This run uses the IHP SG13G2 PDK with a modified .lib file. The gates' delay, capacitance and power values were changed, so the results differ from those of the original IHP SG13G2. The other PDK files (.lef, .gds, wire RC) are unchanged.

[src/rtl/mips_pkg.sv]
// Shared definitions for the multi-cycle MIPS datapath: state encoding,
// opcodes, ALU operation codes and datapath mux select codes.
package mips_pkg;

  // Control FSM state encoding. Codes 12-15 are never used.
  typedef enum logic [3:0] {
    S_FETCH  = 4'd0,
    S_DECODE = 4'd1,
    S_MEMADR = 4'd2,
    S_MEMRD  = 4'd3,
    S_MEMWB  = 4'd4,
    S_MEMWR  = 4'd5,
    S_EXEC   = 4'd6,
    S_ALUWB  = 4'd7,
    S_BRANCH = 4'd8,
    S_JUMP   = 4'd9,
    S_ADDIEX = 4'd10,
    S_ADDIWB = 4'd11
  } state_e;

  // Supported opcodes (IR[31:26]).
  localparam logic [5:0] OP_RTYPE = 6'b000000;
  localparam logic [5:0] OP_LW    = 6'b100011;
  localparam logic [5:0] OP_SW    = 6'b101011;
  localparam logic [5:0] OP_BEQ   = 6'b000100;
  localparam logic [5:0] OP_J     = 6'b000010;
  localparam logic [5:0] OP_ADDI  = 6'b001000;

  // alu_op codes, shared with the ALU control unit.
  localparam logic [1:0] ALU_OP_ADD   = 2'b00;
  localparam logic [1:0] ALU_OP_SUB   = 2'b01;
  localparam logic [1:0] ALU_OP_FUNCT = 2'b10;

  // ALU B input select codes.
  localparam logic [1:0] ALU_B_REG     = 2'b00;
  localparam logic [1:0] ALU_B_FOUR    = 2'b01;
  localparam logic [1:0] ALU_B_IMM     = 2'b10;
  localparam logic [1:0] ALU_B_IMM_SH2 = 2'b11;

  // PC source select codes.
  localparam logic [1:0] PC_SRC_ALU    = 2'b00;
  localparam logic [1:0] PC_SRC_ALUOUT = 2'b01;
  localparam logic [1:0] PC_SRC_JUMP   = 2'b10;

  // True for the two memory-referencing opcodes that share address calculation.
  function automatic logic is_mem_op(input logic [5:0] opcode);
    return (opcode == OP_LW) || (opcode == OP_SW);
  endfunction

endpackage

[src/rtl/multicycle_control_unit.sv]
// Main control FSM for the multi-cycle MIPS datapath. The state register is
// the only storage; every datapath control is a combinational decode of the
// current state, with mem_ready gating only the fetch-stage load enables.
module multicycle_control_unit
  import mips_pkg::*;
(
  input  logic       clk,
  input  logic       rst_n,
  input  logic [5:0] op,
  input  logic       mem_ready,
  output logic       pc_write,
  output logic       pc_write_cond,
  output logic       i_or_d,
  output logic       mem_read,
  output logic       mem_write,
  output logic       ir_write,
  output logic       mem_to_reg,
  output logic       reg_dst,
  output logic       reg_write,
  output logic       alu_src_a,
  output logic [1:0] alu_src_b,
  output logic [1:0] alu_op,
  output logic [1:0] pc_source,
  output logic       illegal_op,
  output logic [3:0] state
);

  state_e state_q;
  state_e state_d;

  // State register; reset returns to FETCH immediately without a clock.
  always_ff @(posedge clk or negedge rst_n) begin
    if (!rst_n) begin
      state_q <= S_FETCH;
    end else begin
      state_q <= state_d;
    end
  end

  // Next-state and output decode; every output defaults to 0 so unlisted
  // outputs (and the unreachable encodings) drive nothing.
  always_comb begin
    state_d       = S_FETCH;
    pc_write      = 1'b0;
    pc_write_cond = 1'b0;
    i_or_d        = 1'b0;
    mem_read      = 1'b0;
    mem_write     = 1'b0;
    ir_write      = 1'b0;
    mem_to_reg    = 1'b0;
    reg_dst       = 1'b0;
    reg_write     = 1'b0;
    alu_src_a     = 1'b0;
    alu_src_b     = ALU_B_REG;
    alu_op        = ALU_OP_ADD;
    pc_source     = PC_SRC_ALU;
    illegal_op    = 1'b0;

    case (state_q)
      S_FETCH: begin
        // Read instruction at PC and compute PC+4; IR and PC load only once
        // the memory has delivered the word.
        mem_read  = 1'b1;
        i_or_d    = 1'b0;
        alu_src_a = 1'b0;
        alu_src_b = ALU_B_FOUR;
        alu_op    = ALU_OP_ADD;
        pc_source = PC_SRC_ALU;
        ir_write  = mem_ready;
        pc_write  = mem_ready;
        if (mem_ready) begin
          state_d = S_DECODE;
        end else begin
          state_d = S_FETCH;
        end
      end

      S_DECODE: begin
        // Speculatively compute the branch target into ALUOut.
        alu_src_a = 1'b0;
        alu_src_b = ALU_B_IMM_SH2;
        alu_op    = ALU_OP_ADD;
        if (is_mem_op(op)) begin
          state_d = S_MEMADR;
        end else begin
          case (op)
            OP_RTYPE: state_d = S_EXEC;
            OP_BEQ:   state_d = S_BRANCH;
            OP_J:     state_d = S_JUMP;
            OP_ADDI:  state_d = S_ADDIEX;
            default: begin
              state_d    = S_FETCH;
              illegal_op = 1'b1;
            end
          endcase
        end
      end

      S_MEMADR: begin
        // Effective address = A + sign-extended immediate.
        alu_src_a = 1'b1;
        alu_src_b = ALU_B_IMM;
        alu_op    = ALU_OP_ADD;
        if (op == OP_LW) begin
          state_d = S_MEMRD;
        end else if (op == OP_SW) begin
          state_d = S_MEMWR;
        end else begin
          state_d = S_FETCH;
        end
      end

      S_MEMRD: begin
        // Data read held until the memory completes.
        mem_read = 1'b1;
        i_or_d   = 1'b1;
        if (mem_ready) begin
          state_d = S_MEMWB;
        end else begin
          state_d = S_MEMRD;
        end
      end

      S_MEMWB: begin
        reg_write  = 1'b1;
        mem_to_reg = 1'b1;
        reg_dst    = 1'b0;
        state_d    = S_FETCH;
      end

      S_MEMWR: begin
        // Data write held until the memory completes.
        mem_write = 1'b1;
        i_or_d    = 1'b1;
        if (mem_ready) begin
          state_d = S_FETCH;
        end else begin
          state_d = S_MEMWR;
        end
      end

      S_EXEC: begin
        alu_src_a = 1'b1;
        alu_src_b = ALU_B_REG;
        alu_op    = ALU_OP_FUNCT;
        state_d   = S_ALUWB;
      end

      S_ALUWB: begin
        reg_write  = 1'b1;
        reg_dst    = 1'b1;
        mem_to_reg = 1'b0;
        state_d    = S_FETCH;
      end

      S_BRANCH: begin
        // Compare A and B; PC takes the precomputed target if equal.
        alu_src_a     = 1'b1;
        alu_src_b     = ALU_B_REG;
        alu_op        = ALU_OP_SUB;
        pc_write_cond = 1'b1;
        pc_source     = PC_SRC_ALUOUT;
        state_d       = S_FETCH;
      end

      S_JUMP: begin
        pc_write  = 1'b1;
        pc_source = PC_SRC_JUMP;
        state_d   = S_FETCH;
      end

      S_ADDIEX: begin
        alu_src_a = 1'b1;
        alu_src_b = ALU_B_IMM;
        alu_op    = ALU_OP_ADD;
        state_d   = S_ADDIWB;
      end

      S_ADDIWB: begin
        reg_write  = 1'b1;
        reg_dst    = 1'b0;
        mem_to_reg = 1'b0;
        state_d    = S_FETCH;
      end

      default: begin
        // Unreachable encodings recover to FETCH with all outputs idle.
        state_d = S_FETCH;
      end
    endcase
  end

  assign state = state_q;

endmodule

[config.mk]
export PLATFORM = ihp-sg13g2
export DESIGN_NAME = multicycle_control_unit
export DESIGN_NICKNAME = d
export VERILOG_FILES = /design/src/rtl/mips_pkg.sv /design/src/rtl/multicycle_control_unit.sv
export SDC_FILE = /design/constraint.sdc
export NUM_CORES = 1
export LEC_CHECK = 0
export BUFFER_PORTS_ARGS = -buffer_cell sg13g2_buf_2
export CAP_MARGIN = 20
export CORE_AREA = 20 20 83 86
export CTS_BUF_LIST = sg13g2_buf_4
export DETAILED_ROUTE_END_ITERATION = 8
export DIE_AREA = 0 0 103 106
export LIB_FILES = /design/modified/sg13g2_stdcell_typ_1p20V_25C.lib
export PLACE_DENSITY_LB_ADDON = 0.1
export REMOVE_ABC_BUFFERS = 1
export SLEW_MARGIN = 30
export SYNTH_ARGS = -nofsm -noshare
export SYNTH_HDL_FRONTEND = slang
export SYNTH_SLANG_ARGS = --single-unit
[constraint.sdc]
create_clock -name clk -period 1.6 [get_ports clk]
set_input_delay 0.24 -clock clk [delete_from_list [all_inputs] [get_ports clk]]
set_output_delay 0.24 -clock clk [all_outputs]
set_load 0.01 [all_outputs]
[ihp-sg13g2_excerpts/config.mk]
# Excerpt of ihp-sg13g2/config.mk
# A value set with ?= is a default, which the design's own settings replace.
export DONT_USE_CELLS += \
sg13g2_lgcp_1 \
sg13g2_sighold \
sg13g2_slgcp_1 \
sg13g2_dfrbp_2
export IO_PLACER_V ?= Metal2
export IO_PLACER_H ?= Metal3
export MIN_ROUTING_LAYER    ?= Metal2
export MAX_ROUTING_LAYER    ?= Metal5
[ihp-sg13g2_excerpts/tech.lef]
# Excerpt of ihp-sg13g2/lef/sg13g2_tech.lef
LAYER Metal1
  TYPE ROUTING ;
  DIRECTION HORIZONTAL ;
  PITCH 0.42 ;
  WIDTH 0.16 ;
END Metal1
LAYER Metal2
  TYPE ROUTING ;
  DIRECTION VERTICAL ;
  PITCH 0.48 ;
  WIDTH 0.20 ;
END Metal2
LAYER Metal3
  TYPE ROUTING ;
  DIRECTION HORIZONTAL ;
  PITCH 0.42 ;
  WIDTH 0.20 ;
END Metal3
LAYER Metal4
  TYPE ROUTING ;
  DIRECTION VERTICAL ;
  PITCH 0.48 ;
  WIDTH 0.20 ;
END Metal4
LAYER Metal5
  TYPE ROUTING ;
  DIRECTION HORIZONTAL ;
  PITCH 0.42 ;
  WIDTH 0.20 ;
END Metal5
# Excerpt of ihp-sg13g2/lef/sg13g2_stdcell.lef
SITE CoreSite
  CLASS CORE ;
  SIZE 0.48 BY 3.78 ;
END CoreSite
[ihp-sg13g2_excerpts/setRC.tcl]
# Excerpt of ihp-sg13g2/setRC.tcl
# kohm/um and pF/um, for estimates until the routed wires are extracted.
set_layer_rc -layer Metal2 -resistance 2.53519E-03 -capacitance 1.69121E-04
set_layer_rc -layer Metal3 -resistance 1.54329E-03 -capacitance 1.82832E-04
set_layer_rc -layer Metal4 -resistance 6.31424E-04 -capacitance 1.66454E-04
set_layer_rc -layer Metal5 -resistance 6.84051E-04 -capacitance 8.57431E-05
set_wire_rc -signal -resistance 2.07259E-03 -capacitance 1.73072E-04
set_wire_rc -clock -resistance 2.48603E-03 -capacitance 1.44812E-04
[ihp-sg13g2_excerpts/modified/cells.lib]
/* modified .lib (not the original values) */
/* Excerpt of the modified library that the flow read. Cells: for some kinds of gate, the type with
   the most instances after synthesis of the first run. Some cells of the worst setup path after
   synthesis of the first run are included. Some of that path's arcs have their delay table, with
   only the index points near the path's slews and loads. Further tables are examples, with their
   first few index points only. Other cells, attributes and tables are omitted. */
/* /design/modified/sg13g2_stdcell_typ_1p20V_25C.lib (modified) */
library (sg13g2_stdcell_typ_1p20V_25C) {
  delay_model : table_lookup;
  capacitive_load_unit (1,pf);
  leakage_power_unit : "1pW";
  time_unit : "1ns";
  voltage_unit : "1V";
  nom_voltage : 1.2;
  power_lut_template (POWER_7x7ds1) {
    variable_1 : input_transition_time;
    variable_2 : total_output_net_capacitance;
  }
  lu_table_template (TIMING_DELAY_7x7ds1) {
    variable_1 : input_net_transition;
    variable_2 : total_output_net_capacitance;
  }
  power_lut_template (passive_POWER_7x1ds1) {
    variable_1 : input_transition_time;
  }
  cell (sg13g2_a22oi_1) {
    area : 10.8486;
    cell_leakage_power : 187.468;
    pin (Y) {
      direction : "output";
      function : "!((A1*A2)+(B1*B2))";
      max_capacitance : 0.3;
      timing () {
        related_pin : "A1";
        timing_sense : negative_unate;
        timing_type : combinational;
        cell_rise (TIMING_DELAY_7x7ds1) {
          index_1 ("0.0186, 0.0966, 0.174");
          index_2 ("0.001, 0.0234, 0.039");
          values ( \
            "0.087602, 0.300591, 0.4467", \
            "0.132885, 0.354547, 0.50126", \
            "0.159814, 0.399458, 0.547484" \
          );
        }
      }
    }
    pin (A1) {
      direction : "input";
      capacitance : 0.00294843;
    }
    pin (A2) {
      direction : "input";
      capacitance : 0.00294091;
    }
    pin (B1) {
      direction : "input";
      capacitance : 0.00288598;
    }
    pin (B2) {
      direction : "input";
      capacitance : 0.00286462;
    }
  }
  cell (sg13g2_and2_1) {
    area : 9.072;
    cell_leakage_power : 104.584;
    pin (X) {
      direction : "output";
      function : "(A*B)";
      max_capacitance : 0.3;
      timing () {
        related_pin : "A";
        timing_sense : positive_unate;
        timing_type : combinational;
        cell_rise (TIMING_DELAY_7x7ds1) {
          index_1 ("0.0186, 0.0966, 0.174");
          index_2 ("0.001, 0.0234");
          values ( \
            "0.0676235, 0.137784", \
            "0.100457, 0.17161", \
            "0.122003, 0.193999" \
          );
        }
      }
    }
    pin (A) {
      direction : "input";
      capacitance : 0.00254256;
    }
    pin (B) {
      direction : "input";
      capacitance : 0.00253612;
    }
  }
  cell (sg13g2_buf_1) {
    area : 7.2576;
    pin (X) {
      direction : "output";
      function : "A";
      max_capacitance : 0.3;
      timing () {
        related_pin : "A";
        timing_sense : positive_unate;
        timing_type : combinational;
        cell_rise (TIMING_DELAY_7x7ds1) {
          index_1 ("0.3294, 0.6408");
          index_2 ("0.001, 0.0234, 0.039");
          values ( \
            "0.190058, 0.289867, 0.352046", \
            "0.24604, 0.356081, 0.417727" \
          );
        }
      }
    }
    pin (A) {
      direction : "input";
      capacitance : 0.00269343;
    }
  }
  cell (sg13g2_buf_2) {
    area : 9.072;
    cell_leakage_power : 226.931;
    pin (X) {
      direction : "output";
      function : "A";
      max_capacitance : 0.6;
    }
    pin (A) {
      direction : "input";
      capacitance : 0.00311692;
    }
  }
  cell (sg13g2_dfrbpq_1) {
    area : 48.9888;
    cell_leakage_power : 587.093;
    pin (Q) {
      direction : "output";
      function : "IQ";
      max_capacitance : 0.3;
      timing () {
        related_pin : "CLK";
        timing_sense : non_unate;
        timing_type : rising_edge;
        cell_fall (TIMING_DELAY_7x7ds1) {
          index_1 ("0.0186, 0.0966");
          index_2 ("0.001, 0.0234");
          values ( \
            "0.24377, 0.330406", \
            "0.303193, 0.390028" \
          );
        }
      }
    }
    pin (CLK) {
      direction : "input";
      capacitance : 0.00326822;
      internal_power () {
        rise_power (passive_POWER_7x1ds1) {
          index_1 ("0.0186, 0.0966, 0.174");
          values ( \
            "0.0107154, 0.0103407, 0.0103663" \
          );
        }
      }
    }
    pin (D) {
      direction : "input";
      capacitance : 0.00167515;
    }
    pin (RESET_B) {
      direction : "input";
      capacitance : 0.00600226;
    }
    ff (IQ,IQN) {
      clear : "RESET_B'";
      clocked_on : "CLK";
      next_state : "D";
    }
  }
  cell (sg13g2_inv_1) {
    area : 5.4432;
    cell_leakage_power : 55.4428;
    pin (Y) {
      direction : "output";
      function : "!(A)";
      max_capacitance : 0.3;
      timing () {
        related_pin : "A";
        timing_sense : negative_unate;
        timing_type : combinational;
        cell_rise (TIMING_DELAY_7x7ds1) {
          index_1 ("0.0186, 0.0966");
          index_2 ("0.001, 0.0234, 0.039");
          values ( \
            "0.027968, 0.11546, 0.174266", \
            "0.0541734, 0.173235, 0.234385" \
          );
        }
      }
    }
    pin (A) {
      direction : "input";
      capacitance : 0.00312552;
    }
  }
  cell (sg13g2_mux2_1) {
    area : 18.144;
    cell_leakage_power : 295.607;
    pin (X) {
      direction : "output";
      function : "(!S*A0)+(S*A1)";
      max_capacitance : 0.3;
      timing () {
        related_pin : "A0";
        timing_sense : positive_unate;
        timing_type : combinational;
        cell_rise (TIMING_DELAY_7x7ds1) {
          index_1 ("0.0186, 0.0966");
          index_2 ("0.001, 0.0234, 0.039");
          values ( \
            "0.122865, 0.232691, 0.301725", \
            "0.178094, 0.288438, 0.357622" \
          );
        }
      }
    }
    pin (A0) {
      direction : "input";
      capacitance : 0.00239127;
    }
    pin (A1) {
      direction : "input";
      capacitance : 0.00248076;
    }
    pin (S) {
      direction : "input";
      capacitance : 0.00434327;
    }
  }
  cell (sg13g2_nand2_1) {
    area : 7.2576;
    cell_leakage_power : 95.8698;
    pin (Y) {
      direction : "output";
      function : "!(A*B)";
      max_capacitance : 0.3;
    }
    pin (A) {
      direction : "input";
      capacitance : 0.00323224;
    }
    pin (B) {
      direction : "input";
      capacitance : 0.00333549;
    }
  }
  cell (sg13g2_nand2b_1) {
    area : 9.072;
    pin (Y) {
      direction : "output";
      function : "!(!A_N*B)";
      max_capacitance : 0.3;
      timing () {
        related_pin : "A_N";
        timing_sense : positive_unate;
        timing_type : combinational;
        cell_fall (TIMING_DELAY_7x7ds1) {
          index_1 ("0.0186, 0.0966");
          index_2 ("0.001, 0.0234");
          values ( \
            "0.0933489, 0.236442", \
            "0.141339, 0.285316" \
          );
        }
      }
    }
    pin (A_N) {
      direction : "input";
      capacitance : 0.00251124;
    }
    pin (B) {
      direction : "input";
      capacitance : 0.00338841;
    }
  }
  cell (sg13g2_nor2_1) {
    area : 7.2576;
    cell_leakage_power : 87.0697;
    pin (Y) {
      direction : "output";
      function : "!(A+B)";
      max_capacitance : 0.3;
      internal_power () {
        related_pin : "B";
        rise_power (POWER_7x7ds1) {
          index_1 ("0.0186, 0.0966");
          index_2 ("0.001, 0.0234, 0.039");
          values ( \
            "0.00225438, 0.00267604, 0.00267857", \
            "0.00217019, 0.00242041, 0.00245625" \
          );
        }
      }
    }
    pin (A) {
      direction : "input";
      capacitance : 0.00255417;
    }
    pin (B) {
      direction : "input";
      capacitance : 0.00245201;
    }
  }
  cell (sg13g2_nor3_1) {
    area : 9.072;
    pin (Y) {
      direction : "output";
      function : "!(A+B+C)";
      max_capacitance : 0.3;
      timing () {
        related_pin : "C";
        timing_sense : negative_unate;
        timing_type : combinational;
        cell_rise (TIMING_DELAY_7x7ds1) {
          index_1 ("0.174, 0.3294");
          index_2 ("0.001, 0.0234, 0.039");
          values ( \
            "0.182192, 0.596573, 0.855195", \
            "0.225723, 0.709621, 0.97658" \
          );
        }
      }
    }
    pin (A) {
      direction : "input";
      capacitance : 0.00252922;
    }
    pin (B) {
      direction : "input";
      capacitance : 0.0025387;
    }
    pin (C) {
      direction : "input";
      capacitance : 0.00243496;
    }
  }
  cell (sg13g2_o21ai_1) {
    area : 9.072;
    cell_leakage_power : 140.57;
    pin (Y) {
      direction : "output";
      function : "!((A1+A2)*B1)";
      max_capacitance : 0.3;
      timing () {
        related_pin : "A1";
        timing_sense : negative_unate;
        timing_type : combinational;
        cell_rise (TIMING_DELAY_7x7ds1) {
          index_1 ("0.0186, 0.0966, 0.174");
          index_2 ("0.001, 0.0234");
          values ( \
            "0.0895676, 0.29966", \
            "0.127767, 0.343083", \
            "0.152605, 0.380245" \
          );
        }
      }
      internal_power () {
        related_pin : "B1";
        rise_power (POWER_7x7ds1) {
          index_1 ("0.0186, 0.0966, 0.174");
          index_2 ("0.001, 0.0234, 0.039");
          values ( \
            "0.00122556, 0.00159721, 0.00159169", \
            "0.00111457, 0.0014264, 0.00145461", \
            "0.00122187, 0.00132172, 0.0014204" \
          );
        }
      }
    }
    pin (A1) {
      direction : "input";
      capacitance : 0.00357384;
    }
    pin (A2) {
      direction : "input";
      capacitance : 0.00354104;
    }
    pin (B1) {
      direction : "input";
      capacitance : 0.00340221;
    }
  }
  cell (sg13g2_or2_1) {
    area : 9.072;
    cell_leakage_power : 124.087;
    pin (X) {
      direction : "output";
      function : "(A+B)";
      max_capacitance : 0.3;
      timing () {
        related_pin : "A";
        timing_sense : positive_unate;
        timing_type : combinational;
        cell_rise (TIMING_DELAY_7x7ds1) {
          index_1 ("0.0186, 0.0966");
          index_2 ("0.001, 0.0234, 0.039");
          values ( \
            "0.100896, 0.21899, 0.296735", \
            "0.167419, 0.28645, 0.36429" \
          );
        }
      }
    }
    pin (A) {
      direction : "input";
      capacitance : 0.00274031;
    }
    pin (B) {
      direction : "input";
      capacitance : 0.0025498;
    }
  }
  cell (sg13g2_xnor2_1) {
    area : 14.5152;
    cell_leakage_power : 255.145;
    pin (Y) {
      direction : "output";
      function : "!(A^B)";
      max_capacitance : 0.3;
      timing () {
        related_pin : "A";
        timing_sense : non_unate;
        timing_type : combinational;
        cell_rise (TIMING_DELAY_7x7ds1) {
          index_1 ("0.0186, 0.0966, 0.174");
          index_2 ("0.001, 0.0234");
          values ( \
            "0.070171, 0.240475", \
            "0.1057, 0.281972", \
            "0.127771, 0.317813" \
          );
        }
      }
    }
    pin (A) {
      direction : "input";
      capacitance : 0.00517205;
    }
    pin (B) {
      direction : "input";
      capacitance : 0.00468125;
    }
  }
}
(results with the modified .lib)
The excerpt's cells in the synthesized netlist of the first run
{ "synth_cell_usage": {"columns": ["lib_cell", "count", "area_um2"], "rows": [
  ["nor2_1", 11, 79.8],
  ["o21ai_1", 10, 90.7],
  ["nor3_1", 8, 72.6],
  ["inv_1", 7, 38.1],
  ["nand2_1", 6, 43.5],
  ["dfrbpq_1", 4, 196.0],
  ["a22oi_1", 4, 43.4],
  ["nand2b_1", 4, 36.3],
  ["or2_1", 3, 27.2],
  ["buf_2", 2, 18.1],
  ["buf_1", 2, 14.5],
  ["mux2_1", 1, 18.1],
  ["xnor2_1", 1, 14.5],
  ["and2_1", 1, 9.1],
  ["other types (12)", 17, 210.5],
  ["total", 81, 912.5]
]} }

Cell delays on the worst setup path before layout of the first run
Ideal clock, no wire load.
{ "synth_path_start": {"kind": "register to output", "launch_clk_at_ns": 0.0000} }
{ "synth_path_arcs": {"columns": ["lib_cell", "arc", "edges", "in_slew_ns", "load_pF", "cell_delay_ns", "out_arrival_ns"], "rows": [
  ["dfrbpq_1", "CLK -> Q", "rise -> fall", 0.0000, 0.0167, 0.2903, 0.2903],
  ["buf_4", "A -> X", "fall -> fall", 0.0940, 0.0324, 0.1726, 0.4629],
  ["nand2b_1", "A_N -> Y", "fall -> fall", 0.0591, 0.0144, 0.2040, 0.6669],
  ["nor3_1", "C -> Y", "fall -> rise", 0.1768, 0.0155, 0.4512, 1.1181],
  ["buf_1", "A -> X", "rise -> rise", 0.4558, 0.0100, 0.2546, 1.3727]
]} }
{ "synth_capture": {"arrival_time_ns": 1.3727, "required_ns": 1.3600, "path_slack_ns": -0.0127} }

(results with the modified .lib)
==> results of run 1 <==
[critical path, stage by stage, from the launching register on]
cell      delay, ps
dfrbpq_2        310
or2_2           280
nand2b_1        190
nor3_2          160
and2_1          130
buf_2           120
[cell type report]
type / instances / area, sq um / share of cell area, %
Sequential cell: 4 / 203 / 12.4
Clock buffer: 3 / 43.5 / 2.65
Timing Repair Buffer: 59 / 610 / 37.1
Inverter: 7 / 41.7 / 2.54
Multi-Input combinational cell: 65 / 746 / 45.4
[repair_timing]
action	4_1_cts	5_1_grt
endpoints found under the hold margin	0	0
endpoints found under the setup margin	16	20
setup buffers	8	3
resized for setup	32	13
pin swaps	6	5
[layer usage]
layer   GRT usage, %  vias up  part of all wire [%]
Metal5             0        -                     0
Metal4             0        0                  0.56
Metal3          5.86        6                    41
Metal2          10.5      320                    59
Metal1             -      397                     -
[layout by cell type, fill, tap and decap left out, types with 4 or more instances in the layout]
master	netlist	routed
a22oi_1	4	4
buf_1	2	15
buf_2	2	37
buf_8	0	7
dfrbpq_2	0	4
inv_1	7	5
nand2_1	6	4
nor2_1	11	5
nor2_2	0	6
nor3_2	0	6
o21ai_1	10	10
[per-stage QoR]
step	worst slack [ps]	hold slack, ps
global placement	14.3	575
floorplan	-83.8	393
global route	-158	323
finish	-59.4	330
detailed placement	24.5	572
CTS	-45.6	328
[cell families after synthesis]
kind of cell | share of synthesized area (%)
XOR/XNOR | 3.18
AND/OR/NAND/NOR | 43.7
multiplexers | 1.99
flip-flops | 21.5
AO/OA/AOI/OAI | 20.3
buffers and inverters | 9.35
[worst paths after layout]
kind                            startpoint    endpoint  cells after the start
worst max-delay path              state[2]  illegal_op                      5
worst min-delay path                 rst_n    state[1]                      1
worst max register to register    state[2]    state[0]                      5
worst min register to register    state[3]    state[0]                      2
max in group asynchronous            rst_n    state[3]                      1
min in group clk                     op[4]    state[3]                      3
[power by group]
part	switching (mW)	internal, mW
registers	0.00346	0.137
logic	0.0609	0.0640
clock network	0.0313	0.0653
total	0.0957	0.266
==> flow_summary.ini, run 1 <==
[status]
status = complete, but fails checks
violations = negative setup slack

[timing]
setup_viol_count_final = 6
fanout_violations = 0
rsz0062_at_grt = yes
fin_crit_ps = 1660
hold_viol_final = 0
slew_viol_final = 0
finalCritPeriodShare_pct = 104
tightest_slew_ps = 313
skew_ps = 0.841
slew_headroom_pct = 87.5
final.setup.worst_slack_ps = -59.4
clock.fmax_mhz = 603
setup_total_negative_slack_ps = -139

[place]
place_area_sq_mm = 0.00129
gp_congestion = 0.516
dp_cells = 124
dp_hpwl_um = 2310
port_buffers = 29

[logic_synthesis]
ys_ff_latch = 4
yosysWarnings = 1
ys.flop_type = dfrbpq_1
synth_common_cells = nor2_1, o21ai_1, nor3_1
syn_area_sq_um = 913
yosys-top-cells-area = dfrbpq_1, o21ai_1, nor2_1
synth_top_area_cell = dfrbpq_1
synth_top_area_share_pct = 21.5
yosys.cell_types.count = 26
synth_most_common_cell = nor2_1
synthCells = 81
avgSynthCellArea_sq_um = 11.3
ys_seq_area_share_pct = 21.5

[floorplanning]
dieArea_sq_mm = 0.0109
chipWidth_um = 103
taps = 0
start_util_pct = 24.2
io_pins = 30
die_y_um = 106
design.core.area_sq_mm = 0.00377
std_cell_rows = 16

[global_routing]
grt_start_max_net_pins = 8
grt_pass1_wl_um = 4740
antenna_found_initial = 0
grt_pass1_vias = 757
grtUsageTotal_pct = 3.92
gr-total-overflow = 0

[critical_path]
worstPathArrival_ps = 1420
worstPathRequired_ps = 1360
endpoint_kind = primary output
start_kind = register
cp_max_fo = 3
rrSetupSlack_ps = 10
critPathKind = reg -> out

[detailed_routing]
drt_wl_total_um = 3010
drt_iter0_markers = 15
avgViaCountPerCell = 5.24
ant_nets = 0
wl_metal3_um = 1230
wl_metal2_um = 1770
routedWlPerCell_um = 21.8
drcViolationCount = 0
wl_metal4_um = 17
vias = 723
drt_pass1_iterations = 4

[cts]
ctsHoldBuffers = 0
clockRootBuffer = buf_4
clkSinkCount = 4
clockBufferDepth = 2
htree_levels = 1
path_clk_slew_ps = 40
numCtsBuffers = 3
clk_latency_ps = 230
cts_tree = built

[final_layout]
finalNetCount = 149
num-fill-cells = 270
final_util_pct = 43.6
final_cells = 138
area_growth_pct = 80.1
drive_above_1_share_pct = 55.8
stdcell_area_sq_mm = 0.00164
largest_reg_flops = 4
antenna-diode-count = 0

[pwr]
power_mw = 0.362
power.density_mw_per_mm2 = 220
ir_drop_uv = 484
total_leakage_power_nw = 133

[worst_hold_path]
min_path_type = in -> async

[flow_run]
drv_cap = 0
No activity file was read; power rests on OpenSTA's default activity.
==> run 2: changes to the inputs <==
--- a/config.mk
+++ b/config.mk
@@ -13,6 +13,7 @@
 export DIE_AREA = 0 0 103 106
 export LIB_FILES = /design/modified/sg13g2_stdcell_typ_1p20V_25C.lib
 export PLACE_DENSITY_LB_ADDON = 0.1
+export RECOVER_POWER = 50
 export REMOVE_ABC_BUFFERS = 1
 export SLEW_MARGIN = 30
 export SYNTH_ARGS = -nofsm -noshare
==> constraint.sdc (replaced) <==
create_clock -name clk -period 1.38 [get_ports clk]
set_input_delay 0.207 -clock clk [delete_from_list [all_inputs] [get_ports clk]]
set_output_delay 0.207 -clock clk [all_outputs]
set_load 0.01 [all_outputs]
(results with the modified .lib)
==> run 2 against run 1 <==
  * The flow still finishes with violations (negative setup slack)
  * Cell count is 11% higher
  * Sequential share of layout area shrank 0.55 points
  * Sequential power increased by 16%
  * Highest routed layer unchanged
  * Register-to-register slack lost 210 ps
==> flow_summary.ini, run 2 (synthesized netlist as in run 1, its figures left out) <==
[timing]
slew_viol_final = 0
finalCritPeriodShare_pct = 118
setup_viol_count_final = 21
fin_crit_ps = 1640
slew_headroom_pct = 86.7
clock.fmax_mhz = 612
final.setup.worst_slack_ps = -255
tightest_slew_ps = 335
fanout_violations = 0
skew_ps = 1.37
rsz0062_at_grt = yes
hold_viol_final = 0

[final_layout]
finalNetCount = 164
antenna-diode-count = 0
stdcell_area_sq_mm = 0.00172
drive_above_1_share_pct = 50.3
final_cell_mix = buf_2, buf_1, o21ai_1, nor2_2, nor3_2
num-fill-cells = 270
largest_reg_flops = 4
area_growth_pct = 88.5
final_common_cell = buf_2

[pwr]
swShare_pct = 26.3
seqPwrFrac_pct = 38.4
power.density_mw_per_mm2 = 246
combPwrFrac_pct = 35.4
p_switching_mw = 0.111
ir_drop_uv = 855
pwr-share-clk_pct = 26.3
internal-power_mw = 0.312
total_leakage_power_nw = 128

[critical_path]
r2r_end = state[2]
slowest_delay_ps = 310
worstPathRequired_ps = 1170
endpoint_kind = primary output
critical_path.cell_chain = or2_2, nand2b_1, nor3_2, and2_1, buf_2
critPathBufInv = 1
critPathKind = reg -> out
reg2reg_from = state[3]
start_kind = register
worstPathArrival_ps = 1430
cpMaxStageDelayCell = dfrbpq_2
cp_top_family = simple AND/OR/NAND/NOR gates
rrSetupSlack_ps = -200
cp_max_fo = 4
r2r_cells = 5

[global_routing]
grt_start_max_net_pins = 8
gr-total-overflow = 0
grt_pass1_wl_um = 4810
grtUsageTotal_pct = 3.94
grt_pass1_vias = 763
antenna_found_initial = 0

[worst_hold_path]
min_path_type = in -> async

[cts]
htree_levels = 1
numCtsBuffers = 3
cts_tree = built
clockBufferDepth = 2
ctsHoldBuffers = 0
path_clk_slew_ps = 40
clockRootBuffer = buf_4
clk_latency_ps = 230
clkSinkCount = 4

[floorplanning]
dieArea_sq_mm = 0.0109
die_y_um = 106
io_pins = 30
chipWidth_um = 103
taps = 0
design.core.area_sq_mm = 0.00377
start_util_pct = 24.2
std_cell_rows = 16

[place]
detailedPlace.worstSlack_ps = -249
port_buffers = 29
place_area_sq_mm = 0.00140
gp_congestion = 0.516
dp_hpwl_um = 2500

[detailed_routing]
ant_nets = 0
routedWlPerCell_um = 20.2
drcViolationCount = 0
drt_pass1_iterations = 4
avgViaCountPerCell = 4.85
vias = 742
drt_iter0_markers = 43
drt_wl_total_um = 3080

[status]
violations = negative setup slack
status = complete, but fails checks

[flow_run]
drv_cap = 0
-- run 2: area by class of cell --
class                   instances  area [sq um]  area share [%]
multi-input cells              65           742            43.1
repair buffers                 74           689            40.1
flip-flops and latches          4           203            11.8
clock buffers                   3          43.5            2.53
inverters                       7          41.7            2.43
-- run 2: worst reg2reg max path, stage by stage (launching register included) --
cell      delay (ps)
dfrbpq_2         310
or2_2            300
buf_1            140
nor4_2           250
a22oi_1          240
o21ai_1          110
-- run 2: per-layer routing --
metal   track usage, %  up-vias  wire [um]
Metal1               -      429          -
Metal2            10.8      308       1830
Metal3            5.76        5       1240
Metal4               0        0          9
Metal5               0        -          0
-- run 2: how the worst max path moves through the flow --
stage                        start    endpoint  slack [ps]  cells after the start
after global placement    state[1]    state[2]        -250                      4
final                     state[3]  illegal_op        -260                      5
after floorplan           state[1]    state[2]        -300                      4
after CTS                 state[3]  illegal_op        -280                      5
after global routing      state[3]  illegal_op        -370                      5
after detailed placement  state[3]    state[2]        -250                      4
-- run 2: power groups by stage --
| stage | logic [mW] | registers [mW] | clock network (mW) |
|---|---|---|---|
| after global routing | 0.165 | 0.163 | 0.118 |
| after global placement | 0.112 | 0.162 | 0 |
| after detailed placement | 0.112 | 0.162 | 0 |
| final | 0.150 | 0.162 | 0.111 |
| after CTS | 0.135 | 0.163 | 0.113 |
| after floorplan | 0.0444 | 0.166 | 0 |
-- run 2: per-stage QoR --
step | std cells | total power, mW | hold slack [ps] | setup TNS, ps | util [%]
floorplan | 76 | 0.211 | 360 | -1570 | -
global placement | 141 | 0.274 | 539 | -1560 | 37.1
global route | 153 | 0.446 | 407 | -5630 | 45.6
detailed placement | 141 | 0.274 | 543 | -1520 | 37.1
CTS | 150 | 0.412 | 298 | -3930 | 43.1
finish | 153 | 0.424 | 391 | -3560 | 45.6
-- run 2: what timing repair did --
| item | CTS | global route |
|---|---|---|
| setup buffers | 8 | 6 |
| setup endpoints to repair | 21 | 21 |
| pin swaps | 12 | 6 |
| gates resized for setup | 29 | 18 |
==> run 3: changes to the inputs <==
--- a/config.mk
+++ b/config.mk
@@ -12,7 +12,7 @@
 export DETAILED_ROUTE_END_ITERATION = 8
 export DIE_AREA = 0 0 103 106
 export LIB_FILES = /design/modified/sg13g2_stdcell_typ_1p20V_25C.lib
-export PLACE_DENSITY_LB_ADDON = 0.1
+export PLACE_DENSITY_LB_ADDON = 0.2
 export RECOVER_POWER = 50
 export REMOVE_ABC_BUFFERS = 1
 export SLEW_MARGIN = 30
(results with the modified .lib)
==> run 3 against run 2 <==
  * The flow still finishes with violations (negative setup slack)
  * Wire length grew 10%
  * Sequential share of layout area shrank 0.60 points
  * Worst hold slack lost 6.4 ps
  * Design area grew 3.5%
  * Cell count grew 2.0%
  * Via count grew 8.0%
  * Flip-flop and latch count is the same
  * Count of clock-buffer cells in the layout is the same
==> flow_summary.ini, run 3 (synthesized netlist as in run 1, its figures left out) <==
[floorplanning]
io_pins = 30
std_cell_rows = 16
die_y_um = 106
start_util_pct = 24.2
taps = 0
chipWidth_um = 103
dieArea_sq_mm = 0.0109
design.core.area_sq_mm = 0.00377

[cts]
cts_tree = built
htree_levels = 1
path_clk_slew_ps = 50
clkSinkCount = 4
numCtsBuffers = 3
clockBufferDepth = 2
clk_latency_ps = 240
clockRootBuffer = buf_4

[final_layout]
final_common_cell = buf_2
stdcell_area_sq_mm = 0.00178
finalNetCount = 167
drive_above_1_share_pct = 51.3
final_cells = 156
num-fill-cells = 255
largest_reg_flops = 4
ff_latch_area_sq_um = 200
antenna-diode-count = 0
final_cell_mix = buf_2, buf_1, o21ai_1, nor2_2, buf_8
area_growth_pct = 95.0
multi_input_area_sq_um = 740

[status]
violations = negative setup slack
status = complete, but fails checks

[timing]
fanout_violations = 0
fin_hold_ws_ps = 385
final.setup.worst_slack_ps = -331
setup_total_negative_slack_ps = -4250
hold_viol_final = 0
fin_crit_ps = 1710
clock.fmax_mhz = 584
rsz0062_at_grt = yes
slew_headroom_pct = 85.7
setup_viol_count_final = 21
finalCritPeriodShare_pct = 124
skew_ps = 7.07
tightest_slew_ps = 358
slew_viol_final = 0

[worst_hold_path]
min-delay-start = op[4]
min_path_type = in -> reg

[place]
dp_hpwl_um = 2450
dp_cells = 137
place_area_sq_mm = 0.00139
gp_congestion = 0.541
port_buffers = 29

[critical_path]
start_kind = register
worstPathArrival_ps = 1500
cpMaxStageDelayCell = dfrbpq_2
critPathKind = reg -> out
critical_path.cell_chain = nor2b_2, nand2b_1, nor3_2, and2_1, buf_2
slowest_delay_ps = 370
cp_max_fo = 4
endpoint_kind = primary output
worstPathRequired_ps = 1170
reg2reg_from = state[3]
worstSetupStartpoint = state[0]

[pwr]
total_leakage_power_nw = 129
ir_drop_uv = 3610
pwr-share-clk_pct = 26.8
swShare_pct = 27.5
seqPwrFrac_pct = 37.8
p_switching_mw = 0.119
power_mw = 0.431
combPwrFrac_pct = 35.4
internal-power_mw = 0.313
power.density_mw_per_mm2 = 242

[global_routing]
antenna_found_initial = 0
grt_pass1_wl_um = 5130
grt_pass1_vias = 815
grtUsagemetal2_pct = 11.0
grt_start_max_net_pins = 8
use_metal3_pct = 6.45
metal4_usage_pct = 0
grtUsageTotal_pct = 4.20
gr-max-usage-layer = Metal2
gr-total-overflow = 0

[detailed_routing]
vias = 801
routedWlPerCell_um = 21.8
drcViolationCount = 0
drt_iter0_markers = 43
ant_nets = 0
drt_pass1_iterations = 4
avgViaCountPerCell = 5.13
drt_wl_total_um = 3410

[flow_run]
drv_cap = 0
run 3: path summary, 6_finish.rpt:
check	slack [ps]	cells after the start	to
hold / removal	380	3	state[3]
max in group asynchronous	950	1	state[2]
setup / recovery	-330	5	illegal_op
setup reg to reg	-270	5	state[1]
min in group asynchronous	390	1	state[1]
hold reg to reg	650	2	state[2]
run 3: power groups by stage:
stage	clock network (mW)	logic (mW)	registers, mW
after detailed placement	0	0.111	0.161
after global placement	0	0.111	0.161
after CTS	0.113	0.135	0.162
final	0.116	0.153	0.163
after global routing	0.122	0.166	0.163
after floorplan	0	0.0444	0.166
run 3: layout make-up:
cell class / count / share of cell area [%]
timing repair buffer: 77 / 42.3
multi-input combinational: 65 / 41.6
clock buffer: 3 / 2.45
inverter: 7 / 2.45
sequential: 4 / 11.2
run 3: worst max-delay path, delay by kind of cell (launching register included):
family	cells	cell delay (ps)
buf+inv	1	120
flops	1	370
simple gates	4	770
run 3: repair_timing:
| item | in CTS | in global routing |
|---|---|---|
| hold buffers | 0 | 0 |
| setup buffers | 11 | 6 |
| gates cloned | 0 | 0 |
| resized for setup | 31 | 16 |
| pin swaps | 11 | 9 |
| hold endpoints to repair | 0 | 0 |
| setup endpoints to repair | 22 | 22 |
run 3: per-layer routing:
layer / up-vias / routed length [um] / share of wire (%)
Metal1: 433 / - / -
Metal2: 360 / 1920 / 56
Metal3: 8 / 1460 / 43
Metal4: 0 / 34 / 1.0
Metal5: - / 0 / 0
run 3: per-stage QoR:
step / utilization [%] / setup slack (ps)
4_1_cts: 44.2 / -270
5_1_grt: 47.2 / -404
2_1_floorplan: - / -304
3_3_place_gp: 36.8 / -164
6_report: 47.2 / -331
3_5_place_dp: 36.8 / -159
